**src/rtl/ex_pipe_ctrl.sv**
```systemverilog
`default_nettype none
// ============================================================================
// Module      : ex_pipe_ctrl
// Description : Execute-centred pipeline sequencer for the 5-stage core.
//               Owns the ID/EX, EX/MEM and MEM/WB valid bits. Generates all
//               pipeline-register write-enables and flushes. Detects load-use
//               and RAW hazards, selects EX operand forwarding, squashes the
//               wrong path on redirect, freezes on data-memory stall with a
//               timeout trap, and stops the pipe on HALT.
//               Optional feature macro: EX_FWD_EN (operand forwarding; only
//               load-use hazards stall when defined).
// Revision    : 1.0 - initial release
// ============================================================================
module ex_pipe_ctrl #(
    parameter int MEM_TIMEOUT = 16,
    parameter int CNT_W       = 16
) (
    input  logic             clk,
    input  logic             rst,
    input  logic             id_valid,
    input  logic [2:0]       id_rs,
    input  logic [2:0]       id_rt,
    input  logic             id_rs_used,
    input  logic             id_rt_used,
    input  logic             id_halt,
    input  logic [2:0]       ex_rs,
    input  logic [2:0]       ex_rt,
    input  logic             ex_rs_used,
    input  logic             ex_rt_used,
    input  logic [2:0]       ex_rd,
    input  logic             ex_regwrite,
    input  logic             ex_memread,
    input  logic [2:0]       mem_rd,
    input  logic             mem_regwrite,
    input  logic [2:0]       wb_rd,
    input  logic             wb_regwrite,
    input  logic             wb_halt,
    input  logic             br_redirect,
    input  logic             dmem_stall,
    output logic             pc_we,
    output logic             ifid_we,
    output logic             idex_we,
    output logic             exmem_we,
    output logic             memwb_we,
    output logic             ifid_flush,
    output logic             idex_flush,
    output logic             ex_vld,
    output logic             mem_vld,
    output logic             wb_vld,
    output logic [1:0]       fwd_a,
    output logic [1:0]       fwd_b,
    output logic [CNT_W-1:0] stall_cnt,
    output logic             halted,
    output logic             err
);

    localparam int c_TMO_W = $clog2(MEM_TIMEOUT + 1);
    localparam logic [c_TMO_W-1:0] c_TMO_LIMIT = c_TMO_W'(MEM_TIMEOUT);
    localparam logic [c_TMO_W-1:0] c_TMO_ONE   = c_TMO_W'(1);
    localparam logic [CNT_W-1:0]   c_CNT_ONE   = CNT_W'(1);
    localparam logic [CNT_W-1:0]   c_CNT_MAX   = {CNT_W{1'b1}};

    localparam logic [1:0] c_ST_RUN      = 2'd0;
    localparam logic [1:0] c_ST_MEM_WAIT = 2'd1;
    localparam logic [1:0] c_ST_HALTED   = 2'd2;
    localparam logic [1:0] c_ST_ERR      = 2'd3;

    logic [1:0]         r_state;
    logic [1:0]         w_state_nxt;
    logic [c_TMO_W-1:0] r_tmo_cnt;
    logic [c_TMO_W-1:0] w_tmo_nxt;
    logic               r_halt_pend;
    logic               w_halt_pend_nxt;
    logic               r_ex_vld;
    logic               r_mem_vld;
    logic               r_wb_vld;
    logic [CNT_W-1:0]   r_stall_cnt;

    logic w_pc_we, w_ifid_we, w_idex_we, w_exmem_we, w_memwb_we;
    logic w_ifid_flush, w_idex_flush;
    logic w_stall_inc;
    logic w_active;
    logic w_redirect;
    logic w_halt_id;
    logic w_fetch_stop;
    logic w_id_reads_ex;
    logic w_hazard;

    assign w_redirect    = br_redirect & r_ex_vld;
    assign w_halt_id     = id_halt & id_valid;
    assign w_fetch_stop  = w_halt_id | r_halt_pend;
    assign w_id_reads_ex = id_valid & ((id_rs_used & (id_rs == ex_rd)) |
                                       (id_rt_used & (id_rt == ex_rd)));

`ifdef EX_FWD_EN
    // Forwarding covers ALU results, so only a load in EX must stall.
    assign w_hazard = r_ex_vld & ex_memread & ex_regwrite & w_id_reads_ex;

    // Operand source select; the younger EX/MEM result wins over MEM/WB.
    always_comb begin
        fwd_a = 2'b00;
        fwd_b = 2'b00;
        if (ex_rs_used & r_mem_vld & mem_regwrite & (mem_rd == ex_rs))
            fwd_a = 2'b01;
        else if (ex_rs_used & r_wb_vld & wb_regwrite & (wb_rd == ex_rs))
            fwd_a = 2'b10;
        if (ex_rt_used & r_mem_vld & mem_regwrite & (mem_rd == ex_rt))
            fwd_b = 2'b01;
        else if (ex_rt_used & r_wb_vld & wb_regwrite & (wb_rd == ex_rt))
            fwd_b = 2'b10;
    end
`else
    logic w_id_reads_mem;
    logic w_unused_nofwd;

    // Without forwarding, any pending write in EX or MEM blocks the reader;
    // WB is covered by regfile write-through.
    assign w_id_reads_mem = id_valid & ((id_rs_used & (id_rs == mem_rd)) |
                                        (id_rt_used & (id_rt == mem_rd)));
    assign w_hazard = (r_ex_vld & ex_regwrite & w_id_reads_ex) |
                      (r_mem_vld & mem_regwrite & w_id_reads_mem);
    assign fwd_a = 2'b00;
    assign fwd_b = 2'b00;
    assign w_unused_nofwd = ^{ex_rs, ex_rt, ex_rs_used, ex_rt_used,
                              ex_memread, wb_rd, wb_regwrite};
`endif

    // Next-state and per-cycle enables: freeze > redirect > hazard > advance.
    always_comb begin
        w_state_nxt     = r_state;
        w_tmo_nxt       = r_tmo_cnt;
        w_halt_pend_nxt = r_halt_pend;
        w_pc_we         = 1'b0;
        w_ifid_we       = 1'b0;
        w_idex_we       = 1'b0;
        w_exmem_we      = 1'b0;
        w_memwb_we      = 1'b0;
        w_ifid_flush    = 1'b0;
        w_idex_flush    = 1'b0;
        w_stall_inc     = 1'b0;
        w_active        = (r_state == c_ST_RUN) || (r_state == c_ST_MEM_WAIT);
        if (w_active) begin
            if (dmem_stall) begin
                // The first frozen cycle (from RUN) counts as stall cycle 1.
                w_tmo_nxt   = (r_state == c_ST_RUN) ? c_TMO_ONE : (r_tmo_cnt + c_TMO_ONE);
                w_state_nxt = (w_tmo_nxt >= c_TMO_LIMIT) ? c_ST_ERR : c_ST_MEM_WAIT;
            end else begin
                w_tmo_nxt   = '0;
                w_state_nxt = c_ST_RUN;
                if (w_redirect) begin
                    w_pc_we      = 1'b1;
                    w_ifid_we    = 1'b1;
                    w_idex_we    = 1'b1;
                    w_exmem_we   = 1'b1;
                    w_memwb_we   = 1'b1;
                    w_ifid_flush = 1'b1;
                    w_idex_flush = 1'b1;
                end else if (w_hazard) begin
                    w_idex_we    = 1'b1;
                    w_idex_flush = 1'b1;
                    w_exmem_we   = 1'b1;
                    w_memwb_we   = 1'b1;
                    w_stall_inc  = 1'b1;
                end else begin
                    // After a HALT leaves ID, fetch stays stopped and IF/ID
                    // only ever receives bubbles while older work drains.
                    w_pc_we      = ~w_fetch_stop;
                    w_ifid_we    = 1'b1;
                    w_idex_we    = 1'b1;
                    w_exmem_we   = 1'b1;
                    w_memwb_we   = 1'b1;
                    w_ifid_flush = w_fetch_stop;
                    if (w_halt_id)
                        w_halt_pend_nxt = 1'b1;
                end
            end
            if (r_wb_vld & wb_halt)
                w_state_nxt = c_ST_HALTED;
        end
    end

    // Sequential state: FSM, timeout counter, valid bits, stall counter.
    always_ff @(posedge clk or posedge rst) begin
        if (rst) begin
            r_state     <= c_ST_RUN;
            r_tmo_cnt   <= '0;
            r_halt_pend <= 1'b0;
            r_ex_vld    <= 1'b0;
            r_mem_vld   <= 1'b0;
            r_wb_vld    <= 1'b0;
            r_stall_cnt <= '0;
        end else begin
            r_state     <= w_state_nxt;
            r_tmo_cnt   <= w_tmo_nxt;
            r_halt_pend <= w_halt_pend_nxt;
            if (w_idex_we)
                r_ex_vld <= id_valid & ~w_idex_flush;
            if (w_exmem_we)
                r_mem_vld <= r_ex_vld;
            if (w_memwb_we)
                r_wb_vld <= r_mem_vld;
            if (w_stall_inc && (r_stall_cnt != c_CNT_MAX))
                r_stall_cnt <= r_stall_cnt + c_CNT_ONE;
        end
    end

    // Enables are forced low while reset is held.
    assign pc_we      = w_pc_we      & ~rst;
    assign ifid_we    = w_ifid_we    & ~rst;
    assign idex_we    = w_idex_we    & ~rst;
    assign exmem_we   = w_exmem_we   & ~rst;
    assign memwb_we   = w_memwb_we   & ~rst;
    assign ifid_flush = w_ifid_flush & ~rst;
    assign idex_flush = w_idex_flush & ~rst;

    assign ex_vld    = r_ex_vld;
    assign mem_vld   = r_mem_vld;
    assign wb_vld    = r_wb_vld;
    assign stall_cnt = r_stall_cnt;
    assign halted    = (r_state == c_ST_HALTED);
    assign err       = (r_state == c_ST_ERR);

endmodule
`default_nettype wire

```
**config.mk**
```make
export PLATFORM = asap7
export DESIGN_NAME = ex_pipe_ctrl
export DESIGN_NICKNAME = d
export VERILOG_FILES = /design/src/rtl/ex_pipe_ctrl.sv
export SDC_FILE = /design/constraint.sdc
export NUM_CORES = 1
export LEC_CHECK = 0
export BUFFER_PORTS_ARGS = -buffer_cell BUFx2_ASAP7_75t_R
export CORE_MARGIN = 1.5
export CORE_UTILIZATION = 52
export CORNER = TC
export DETAILED_ROUTE_END_ITERATION = 8
export PLACE_DENSITY = 0.92
export SETUP_SLACK_MARGIN = 5.0
export SYNTH_ARGS = -nofsm -noshare
export SYNTH_HDL_FRONTEND = slang
export SYNTH_SLANG_ARGS = --single-unit
export TNS_END_PERCENT = 5
```
**constraint.sdc**
```tcl
# times in ps, capacitances in fF
create_clock -name clk -period 850 [get_ports clk]
set_input_delay 85 -clock clk [delete_from_list [all_inputs] [get_ports clk]]
set_output_delay 85 -clock clk [all_outputs]
set_load 5 [all_outputs]
```
==> run_results.csv, run 1 <==
group,metric,value,unit
die,core_region_area,46.3,sq um
final_layout,syn_to_final_growth,23.8,%
sta,fmax,2470,MHz
power,p_leak,23.8,nW
clock_network,cts_tree,"built",
worst_hold_path,hold_path.class,"in -> reg",
placed_design,place_congestion,0.527,
detailed_routing,drt_iter0_drc,57,
worst_setup_path,endpoint_kind,"output pin",
final_layout,nFillCells,251,
worst_setup_path,crit_chain,"BUFx2 > INVx1 > AND3x1 > AND2x2 > BUFx2",
sta,finalCritPeriodShare,47.6,%
sta,rsz0062_at_grt,"false",
sta,worst_slew_pin_slew,228,ps
sta,drv_slew,0,
yosys,synthesis.area,24.7,sq um
clock_network,clk_latency,51,ps
yosys,synth-warning-count,1,
global_route,grt_max_degree,29,
detailed_routing,drc,0,
worst_setup_path,crit_fanout,28,
sta,clock_skew,6.35,ps
clock_network,htreeDepth,1,
final_layout,instances_no_fill,298,
detailed_routing,wl_per_cell,1.52,microns
final_layout,layout.nets,285,
placed_design,dp_slack,441,ps
sta,relSlewSlack,28.9,%
global_route,grt_pass1_wl,752,microns
detailed_routing,wl,454,microns
flow_run,maxCapViolations,0,
die,rows,25,
placed_design,dp.cells,294,
outcome,status,"complete, no violations",
sta,min_period,405,ps
sta,worst_slack,445,ps
die,dieArea,98.0,sq um
final_layout,multiInputGateArea,12.3,sq um
worst_setup_path,crit_top_cell,"BUFx2",
worst_setup_path,slowest_delay,100,ps
sta,hold_ws,45.5,ps
yosys,postSynthCellCount,176,
placed_design,post_dp_cell_area,30.2,sq um
yosys,synth_cell_types,28,
final_layout,final_cell_area,30.6,sq um
yosys,avgSynthCellArea,0.141,sq um
clock_network,ctsHoldBuffers,0,
die,fp.dieH,9.90,microns
final_layout,drive_gt1_share,35.5,%
placed_design,portBuffers,50,
yosys,synth.ff_latch_count,27,
clock_network,clock-root-buffer,"BUFx2",
die,die_w,9.90,microns
clock_network,post_cts_resize_count,0,
worst_setup_path,cp.required,765,ps
final_layout,diodes,0,
clock_network,clock_path_buffers,2,
final_layout,regArea,10.2,sq um
final_layout,final_common_cell,"BUFx2",
placed_design,hpwl,386,microns
sta,finalHoldViolCount,0,
detailed_routing,ant_nets,0,
worst_setup_path,critPathArrivalTime,320,ps
power,p_per_area,4160,nW/um^2
final_layout,fin_util,66.2,%
clock_network,path_clk_slew,47,ps
global_route,track_usage,5.69,%
worst_setup_path,worst_setup_path_start_kind,"input pin",
detailed_routing,vias,1707,
sta,tns,0,ps
yosys,synth_seq_area_share,41.4,%
global_route,grt_overflow,0,
power,finalPower,0.127,mW
final_layout,final_cell_mix,"53 x BUFx2, 28 x INVx1, 27 x DFFASRHQNx1, 27 x TIEHIx1, 15 x AND3x1",
yosys,yosys.area.top_type,"DFFASRHQNx1",
yosys,yosys-top-cells-area,"DFFASRHQNx1 41%, XNOR2x2 9.1%, XNOR2x1 7.8%",
die,io_pins,68,
clock_network,numClockSinks,27,
global_route,grt_pass1_vias,1729,
worst_setup_path,crit_slowest_cell,"INVx1",
detailed_routing,dr.pass1.iters,2,
sta,setup_violations,0,
clock_network,cts_made_buffers,3,
worst_setup_path,worstSetupPathType,"in -> out",
yosys,synth_top_area_share,41.4,%
detailed_routing,vias_per_cell,5.73,
die,initial_core_util,53.4,%
clock_network,postCtsSetupBuffers,0,
power,ir_drop,1.11,mV
==> per-layer routing <==
layer  vias up  global-route usage (%)  share of wire (%)  routed length [microns]
M7           -                       0                  0                        0
M2         907                    11.7                 34                      153
M5           0                    1.74                5.1                       23
M4          30                    2.92                 12                       53
M6           0                       0                  0                        0
M3         106                    11.5                 49                      223
M1         664                       -                  -                        -
==> cells in the mapped netlist (all sizes together) <==
| library cell | instances |
|---|---|
| XNOR2 | 25 |
| OR5 | 2 |
| AOI21 | 3 |
| BUF | 11 |
| OR4 | 3 |
| NAND2 | 5 |
| AO21 | 5 |
| AND4 | 10 |
| AND3 | 16 |
| OAI21 | 3 |
| OA211 | 2 |
| AND5 | 1 |
| TIELO | 1 |
| OA21 | 5 |
| OR2 | 2 |
| TIEHI | 1 |
| INV | 28 |
| AOI211 | 1 |
| NOR2 | 7 |
| AO32 | 1 |
| AND2 | 8 |
| OR3 | 7 |
| XOR2 | 2 |
| DFFASRHQN | 27 |
==> kinds of logic after synthesis <==
group	after synthesis	share of synthesized area (%)
and+or+nand+nor	61	22.7
buffers and inverters	39	8.60
xor gates and xnor gates	27	18.1
AOI/OAI and AO/OA	20	8.78
other	2	0.354
DFF	27	41.4
==> worst paths after layout <==
| path | from | to | slack (ps) | depth (start not counted) |
|---|---|---|---|---|
| worst min register to register | r_tmo_cnt[4] | r_tmo_cnt[4] | 56 | 1 |
| worst max-delay path | rst | idex_flush | 445 | 5 |
| worst min-delay path | wb_halt | r_state[1] | 45 | 3 |
| min in group asynchronous | rst | r_halt_pend | 89 | 2 |
| worst max register to register | stall_cnt[1] | stall_cnt[9] | 492 | 6 |
| max in group asynchronous | rst | stall_cnt[15] | 723 | 2 |
==> critical path: cells and delay by family <==
kind | cells | cell delay (ps)
buffers and inverters | 3 | 144
and+or+nand+nor | 2 | 87
==> sequential cells by signal, summed over array words and instances (netlist names) <==
name,flops
ex_vld,1
mem_vld,1
r_halt_pend,1
r_state,2
r_tmo_cnt,5
stall_cnt,16
wb_vld,1
==> final cells by class <==
type	instances	area share, %
multi-input cells	108	40.1
repair buffers	50	11.9
tie cells	31	4.43
inverters	28	4.00
clock buffers	4	1.38
flip-flops and latches	27	33.4
well taps	50	4.76
==> where the power goes <==
part / switching, mW / internal [mW] / leakage (nW)
Sequential: 0.00705 / 0.0433 / 5.01
Combinational: 0.0330 / 0.0243 / 18.3
Clock: 0.0111 / 0.00860 / 0.512
Total: 0.0511 / 0.0762 / 23.8
Note: power is estimated with default switching activity, not from simulation.
==> run 2: changes to the inputs <==
--- a/config.mk
+++ b/config.mk
@@ -5,12 +5,13 @@
 export SDC_FILE = /design/constraint.sdc
 export NUM_CORES = 1
 export LEC_CHECK = 0
+export ABC_AREA = 1
 export BUFFER_PORTS_ARGS = -buffer_cell BUFx2_ASAP7_75t_R
 export CORE_MARGIN = 1.5
-export CORE_UTILIZATION = 52
+export CORE_UTILIZATION = 49
 export CORNER = TC
 export DETAILED_ROUTE_END_ITERATION = 8
-export PLACE_DENSITY = 0.92
+export PLACE_DENSITY = 0.87
 export SETUP_SLACK_MARGIN = 5.0
 export SYNTH_ARGS = -nofsm -noshare
 export SYNTH_HDL_FRONTEND = slang
==> constraint.sdc (replaced) <==
# times in ps, capacitances in fF
create_clock -name clk -period 370 [get_ports clk]
set_input_delay 37 -clock clk [delete_from_list [all_inputs] [get_ports clk]]
set_output_delay 37 -clock clk [all_outputs]
set_load 5 [all_outputs]
==> run 2 against run 1 <==
Clock skew grew 0.21 ps. Worst hold slack lost 43 ps. First-iteration DRC count grew 8.8%. Combinational power grew 130%. Synthesized cell count grew 41%. Via count grew 30%. Clock power grew 130%. Critical path type is now reg -> out. Non-clock buffer count grew 5.
==> run_results.csv, run 2 <==
group,metric,value,unit
worst_setup_path,worstSetupPathType,"reg -> out",
detailed_routing,wl_m2,206,microns
worst_hold_path,hold_path.class,"in -> reg",
detailed_routing,ant_nets,0,
worst_setup_path,critPathArrivalTime,309,ps
worst_hold_path,holdPathStages,3,
die,fp.dieH,11.3,microns
die,rows,30,
detailed_routing,drc,0,
yosys,synth_comb_area_leader,"simple AND/OR/NAND/NOR gates",
die,io_pins,68,
global_route,grt_overflow,0,
die,dieArea,129,sq um
worst_setup_path,cp.required,333,ps
final_layout,diodes,0,
sta,tns,0,ps
yosys,synth.ff_latch_count,27,
sta,fmax,2890,MHz
die,core_region_area,67.4,sq um
power,p_per_area,6790,nW/um^2
placed_design,dp_slack,43.1,ps
final_layout,largest_reg_flops,16,
sta,rsz0062_at_grt,"false",
clock_network,htreeDepth,1,
detailed_routing,vias,2221,
sta,relSlewSlack,65.9,%
placed_design,hpwl,483,microns
clock_network,clk_latency,53,ps
yosys,yosys-top-cells-area,"DFFASRHQNx1 30%, OAI21x1 8.6%, XOR2x2 8.5%",
detailed_routing,wl_per_cell,1.51,microns
die,die_w,11.3,microns
yosys,synth-warning-count,1,
final_layout,syn_to_final_growth,18.2,%
yosys,avgSynthCellArea,0.137,sq um
worst_setup_path,worst_setup_path_start_kind,"register",
sta,setup_violations,0,
clock_network,cts_tree,"built",
detailed_routing,dr_wl_m4,56,microns
worst_setup_path,endpoint_kind,"output pin",
clock_network,clock-root-buffer,"BUFx2",
final_layout,layout.nets,361,
worst_setup_path,worstRegToRegCells,9,
sta,worst_slack,24.1,ps
yosys,synthesis.area,34.1,sq um
flow_run,maxCapViolations,0,
detailed_routing,dr.pass1.iters,2,
sta,finalHoldViolCount,0,
yosys,synthMostInstantiatedCell,"INVx1",
yosys,yosys.area.top_type,"DFFASRHQNx1",
final_layout,final_cell_mix,"53 x BUFx2, 38 x INVx1, 28 x NOR2x1",
power,ir_drop,2.25,mV
global_route,grt_pass1_vias,2210,
yosys,synth_compound_area_share,14.0,%
outcome,status,"complete, no violations",
detailed_routing,m3_wirelength,294,microns
detailed_routing,drt_iter0_drc,62,
final_layout,final_common_cell,"BUFx2",
clock_network,cts_made_buffers,3,
yosys,synth_seq_area_share,30.1,%
yosys,synth_top_area_share,30.1,%
yosys,synthAdderAreaFrac,0,%
sta,drv_slew,0,
yosys,postSynthCellCount,248,
sta,min_period,346,ps
placed_design,place_congestion,0.513,
detailed_routing,vias_per_cell,5.78,
worst_setup_path,crit_top_cell,"INVx1",
clock_network,numClockSinks,27,
clock_network,post_cts_resize_count,0,
die,initial_core_util,50.6,%
yosys,synthTopCellsByCount,"38 x INVx1, 28 x NOR2x1, 27 x DFFASRHQNx1",
worst_setup_path,crit_chain,"INVx1 > AND2x2 > INVx1 > AOI21x1 > INVx1 > AOI21x1 > NAND2x1 > NAND2x1 > INVx1 > OA21x2 > BUFx2",
final_layout,drive_gt1_share,35.8,%
yosys,synthSimpleGateAreaFrac,37.0,%
detailed_routing,wl,581,microns
global_route,track_usage,5.84,%
yosys,synthFlopType,"DFFASRHQNx1",
final_layout,nFillCells,358,
worst_setup_path,slowest_delay,71,ps
sta,worst_slew_pin_slew,109,ps
yosys,synthArstFlopShare,100,%
clock_network,path_clk_slew,45,ps
yosys,synthXorXnorAreaFrac,8.48,%
global_route,grt_max_degree,28,
power,p_leak,29.1,nW
clock_network,clock_path_buffers,2,
sta,clock_skew,6.56,ps
placed_design,portBuffers,50,
worst_setup_path,crit_fanout,3,
sta,finalCritPeriodShare,93.5,%
placed_design,dp.cells,378,
final_layout,instances_no_fill,384,
yosys,synth_cell_types,29,
worst_setup_path,crit_slowest_cell,"DFFASRHQNx1",
global_route,grt_pass1_wl,979,microns
-- run 2: cell count changes in the layout (fill, tap and decap cells not counted), moves of 12 or more --
cell	before	now
XOR2x2	2	18
XNOR2x2	14	0
NAND2x2	0	12
OAI21x1	3	25
NOR2x1	7	28
NAND2x1	5	18
NAND3x1	0	14
-- run 2: what timing repair did --
item | 4_1_cts | 5_1_grt
setup endpoints to repair | 0 | 1
hold buffers | 0 | 0
hold endpoints to repair | 0 | 0
setup buffers | 0 | 2
-- run 2: cell families (layout without fill, tap and decap cells) --
logic type	Yosys count	after routing
and+or+nand+nor	101	101
other	2	31
DFF	27	27
AOI/OAI and AO/OA	43	43
buffers and inverters	57	104
xor gates and xnor gates	18	18
-- run 2: cell type report --
cell class              count  area [sq um]  share of cell area, %
multi-input cells         162          20.3                   50.3
clock buffers               4         0.423                   1.05
repair buffers             55          4.14                   10.3
flip-flops and latches     27          10.2                   25.4
inverters                  45          2.10                   5.21
tie cells                  31          1.36                   3.37
well taps                  60          1.75                   4.34
-- run 2: per-stage QoR --
step	hold WS [ps]	area, sq um	power (mW)	util [%]
after floorplan	47.4	35.3	0.202	-
after global placement	56.5	39.7	0.226	58.9
after detailed placement	57.2	39.7	0.228	58.9
after CTS	2.44	40.1	0.273	59.5
after global routing	2.27	40.3	0.284	59.8
final	2.16	40.3	0.274	59.8
-- run 2: layer usage --
metal  vias up  global-route usage [%]  share of wire, %
M1         881                       -                 -
M2        1213                    11.7                35
M3         100                    12.4                51
M4          27                    2.71               9.6
M5           0                    1.55               4.1
M6           0                       0                 0
M7           -                       0                 0
-- run 2: worst paths after layout --
path	start	end	slack (ps)
min in group asynchronous	rst	r_state[0]	11
max in group asynchronous	rst	r_halt_pend	329
hold / removal	wb_halt	r_state[1]	2
setup / recovery	mem_vld	ifid_flush	24
hold reg to reg	r_tmo_cnt[4]	r_tmo_cnt[4]	54
setup reg to reg	stall_cnt[0]	stall_cnt[9]	41
-- run 2: critical path: cells and delay by family, from the launching register on --
kind | cells | cell delay (ps)
buf+inv | 5 | 81
flops | 1 | 71
simple gates | 3 | 53
compound gates | 3 | 51
-- run 2: power breakdown --
group          switching [mW]  leakage (nW)  internal, mW
Sequential             0.0146          4.17        0.0808
Clock                  0.0265         0.512        0.0198
Combinational          0.0819          24.5        0.0501
==> run 3: changes to the inputs <==
--- a/config.mk
+++ b/config.mk
@@ -5,14 +5,14 @@
 export SDC_FILE = /design/constraint.sdc
 export NUM_CORES = 1
 export LEC_CHECK = 0
-export ABC_AREA = 1
 export BUFFER_PORTS_ARGS = -buffer_cell BUFx2_ASAP7_75t_R
 export CORE_MARGIN = 1.5
-export CORE_UTILIZATION = 49
+export CORE_UTILIZATION = 46
 export CORNER = TC
 export DETAILED_ROUTE_END_ITERATION = 8
 export PLACE_DENSITY = 0.87
 export SETUP_SLACK_MARGIN = 5.0
+export SLEW_MARGIN = 5
 export SYNTH_ARGS = -nofsm -noshare
 export SYNTH_HDL_FRONTEND = slang
 export SYNTH_SLANG_ARGS = --single-unit
==> run 3 against run 2 <==
Worst hold slack better by 11 ps. Sequential cell count stayed put. Die area is 17% lower. Critical endpoint is now stall_cnt[13]. Highest routed layer unchanged.
==> run_results.csv, run 3 (synthesis gave the netlist of run 1 again) <==
group,metric,value,unit
outcome,status,"complete, no violations",
clock_network,clk_latency,51,ps
die,core_region_area,51.2,sq um
detailed_routing,vias_per_cell,5.91,
final_layout,syn_to_final_growth,25.9,%
worst_setup_path,worst_setup_path_start_kind,"register",
final_layout,drive_gt1_share,37.3,%
detailed_routing,wl,493,microns
detailed_routing,vias,1815,
clock_network,cts_made_buffers,3,
power,ir_drop,2.53,mV
clock_network,clock_path_buffers,2,
final_layout,final_common_cell,"BUFx2",
detailed_routing,wl_m2,166,microns
final_layout,diodes,0,
worst_setup_path,critPathArrivalTime,373,ps
placed_design,place_congestion,0.516,
die,die_w,10.3,microns
global_route,grt_pass1_wl,817,microns
sta,tns,0,ps
final_layout,fin_util,60.9,%
detailed_routing,dr.pass1.iters,3,
die,initial_core_util,48.3,%
worst_setup_path,cp.required,405,ps
placed_design,hpwl,419,microns
detailed_routing,dr_wl_m4,52,microns
sta,setup_violations,0,
die,rows,26,
global_route,track_usage,5.69,%
die,dieArea,107,sq um
final_layout,layout.nets,292,
worst_hold_path,hold_path.class,"in -> async",
sta,relSlewSlack,74.5,%
sta,worst_slew_pin_slew,81.5,ps
detailed_routing,wl_per_cell,1.61,microns
die,fp.dieH,10.3,microns
sta,drv_slew,0,
detailed_routing,m3_wirelength,250,microns
global_route,grt_pass1_vias,1798,
final_layout,largest_reg_flops,16,
detailed_routing,drc,0,
worst_setup_path,worstSetupPathType,"reg -> reg",
sta,rsz0062_at_grt,"false",
power,p_per_area,9240,nW/um^2
clock_network,path_clk_slew,44,ps
sta,worst_slack,32.4,ps
global_route,grt_overflow,0,
sta,finalCritPeriodShare,91.2,%
final_layout,final_cell_mix,"55 x BUFx2, 28 x INVx1, 27 x DFFASRHQNx1, 27 x TIEHIx1, 15 x AND3x1",
sta,min_period,338,ps
flow_run,maxCapViolations,0,
global_route,grt_max_degree,28,
clock_network,cts_tree,"built",
detailed_routing,ant_nets,0,
sta,finalHoldViolCount,0,
power,p_leak,24.7,nW
detailed_routing,drt_iter0_drc,19,
worst_setup_path,endpoint_kind,"register",
placed_design,dp_slack,34.8,ps
die,io_pins,68,
clock_network,htreeDepth,1,
clock_network,clock-root-buffer,"BUFx2",
worst_setup_path,crit_fanout,8,
sta,fmax,2960,MHz
placed_design,portBuffers,50,
clock_network,numClockSinks,27,
sta,clock_skew,5.39,ps
==> run 3: cell types whose count changed in the layout (fill, tap and decap cells not counted), sizes merged, moves of 10 or more <==
cell | before | now
AND3 | 6 | 16
AND4 | 0 | 10
INV | 45 | 28
NAND2 | 30 | 5
NAND3 | 19 | 0
NOR2 | 31 | 7
OAI21 | 25 | 3
XNOR2 | 0 | 25
XOR2 | 18 | 2
==> run 3: final cells by class <==
| cell class | count | area, sq um |
|---|---|---|
| repair buffers | 57 | 4.24 |
| flip-flops and latches | 27 | 10.2 |
| clock buffers | 4 | 0.292 |
| multi-input cells | 108 | 12.3 |
| well taps | 52 | 1.52 |
| fillers | 273 | 20.0 |
| inverters | 28 | 1.22 |
| tie cells | 31 | 1.36 |
==> run 3: worst paths after layout <==
path                              start             to  slack, ps  cells past startpoint
max reg2reg                stall_cnt[4]  stall_cnt[13]         32                      6
min in group clk                wb_halt     r_state[1]         16                      4
max                        stall_cnt[4]  stall_cnt[13]         32                      6
min                                 rst    r_halt_pend         14                      3
min reg2reg                r_tmo_cnt[4]   r_tmo_cnt[4]         57                      1
max in group asynchronous           rst  stall_cnt[14]        325                      3
==> run 3: worst max-delay path: stages (launching register included) <==
cell and delay, ps:
DFFASRHQNx1 79, OR5x1 58, OR5x1 63, OR3x1 49, BUFx3 34, AND4x1 24, XNOR2x1 13
==> run 3: stage by stage <==
stage	instances	total power, mW	cell area [sq um]	hold slack (ps)
after floorplan	205	0.223	26.0	43.2
after global placement	302	0.251	30.8	59.0
after detailed placement	302	0.255	30.8	60.6
after CTS	307	0.289	31.2	15.5
after global routing	307	0.297	31.2	14.1
final	307	0.288	31.2	13.6
==> run 3: power by group <==
group          internal (mW)  switching (mW)
registers             0.0994          0.0159
logic                 0.0580          0.0785
clock network         0.0111          0.0249
total                  0.168           0.119
==> run 3: timing repair <==
action                                 in CTS  in global routing
setup buffers                               0                  0
hold buffers                                1                  0
endpoints found under the hold margin       1                  0
resized for setup                           0                  0
==> run 3: layer usage <==
metal | part of all wire, % | global-route usage [%] | up-vias
M7 | 0 | 0 | -
M6 | 0 | 0 | 0
M5 | 4.7 | 2.04 | 0
M4 | 11 | 2.23 | 28
M3 | 51 | 12.0 | 130
M2 | 34 | 11.2 | 977
M1 | - | - | 680
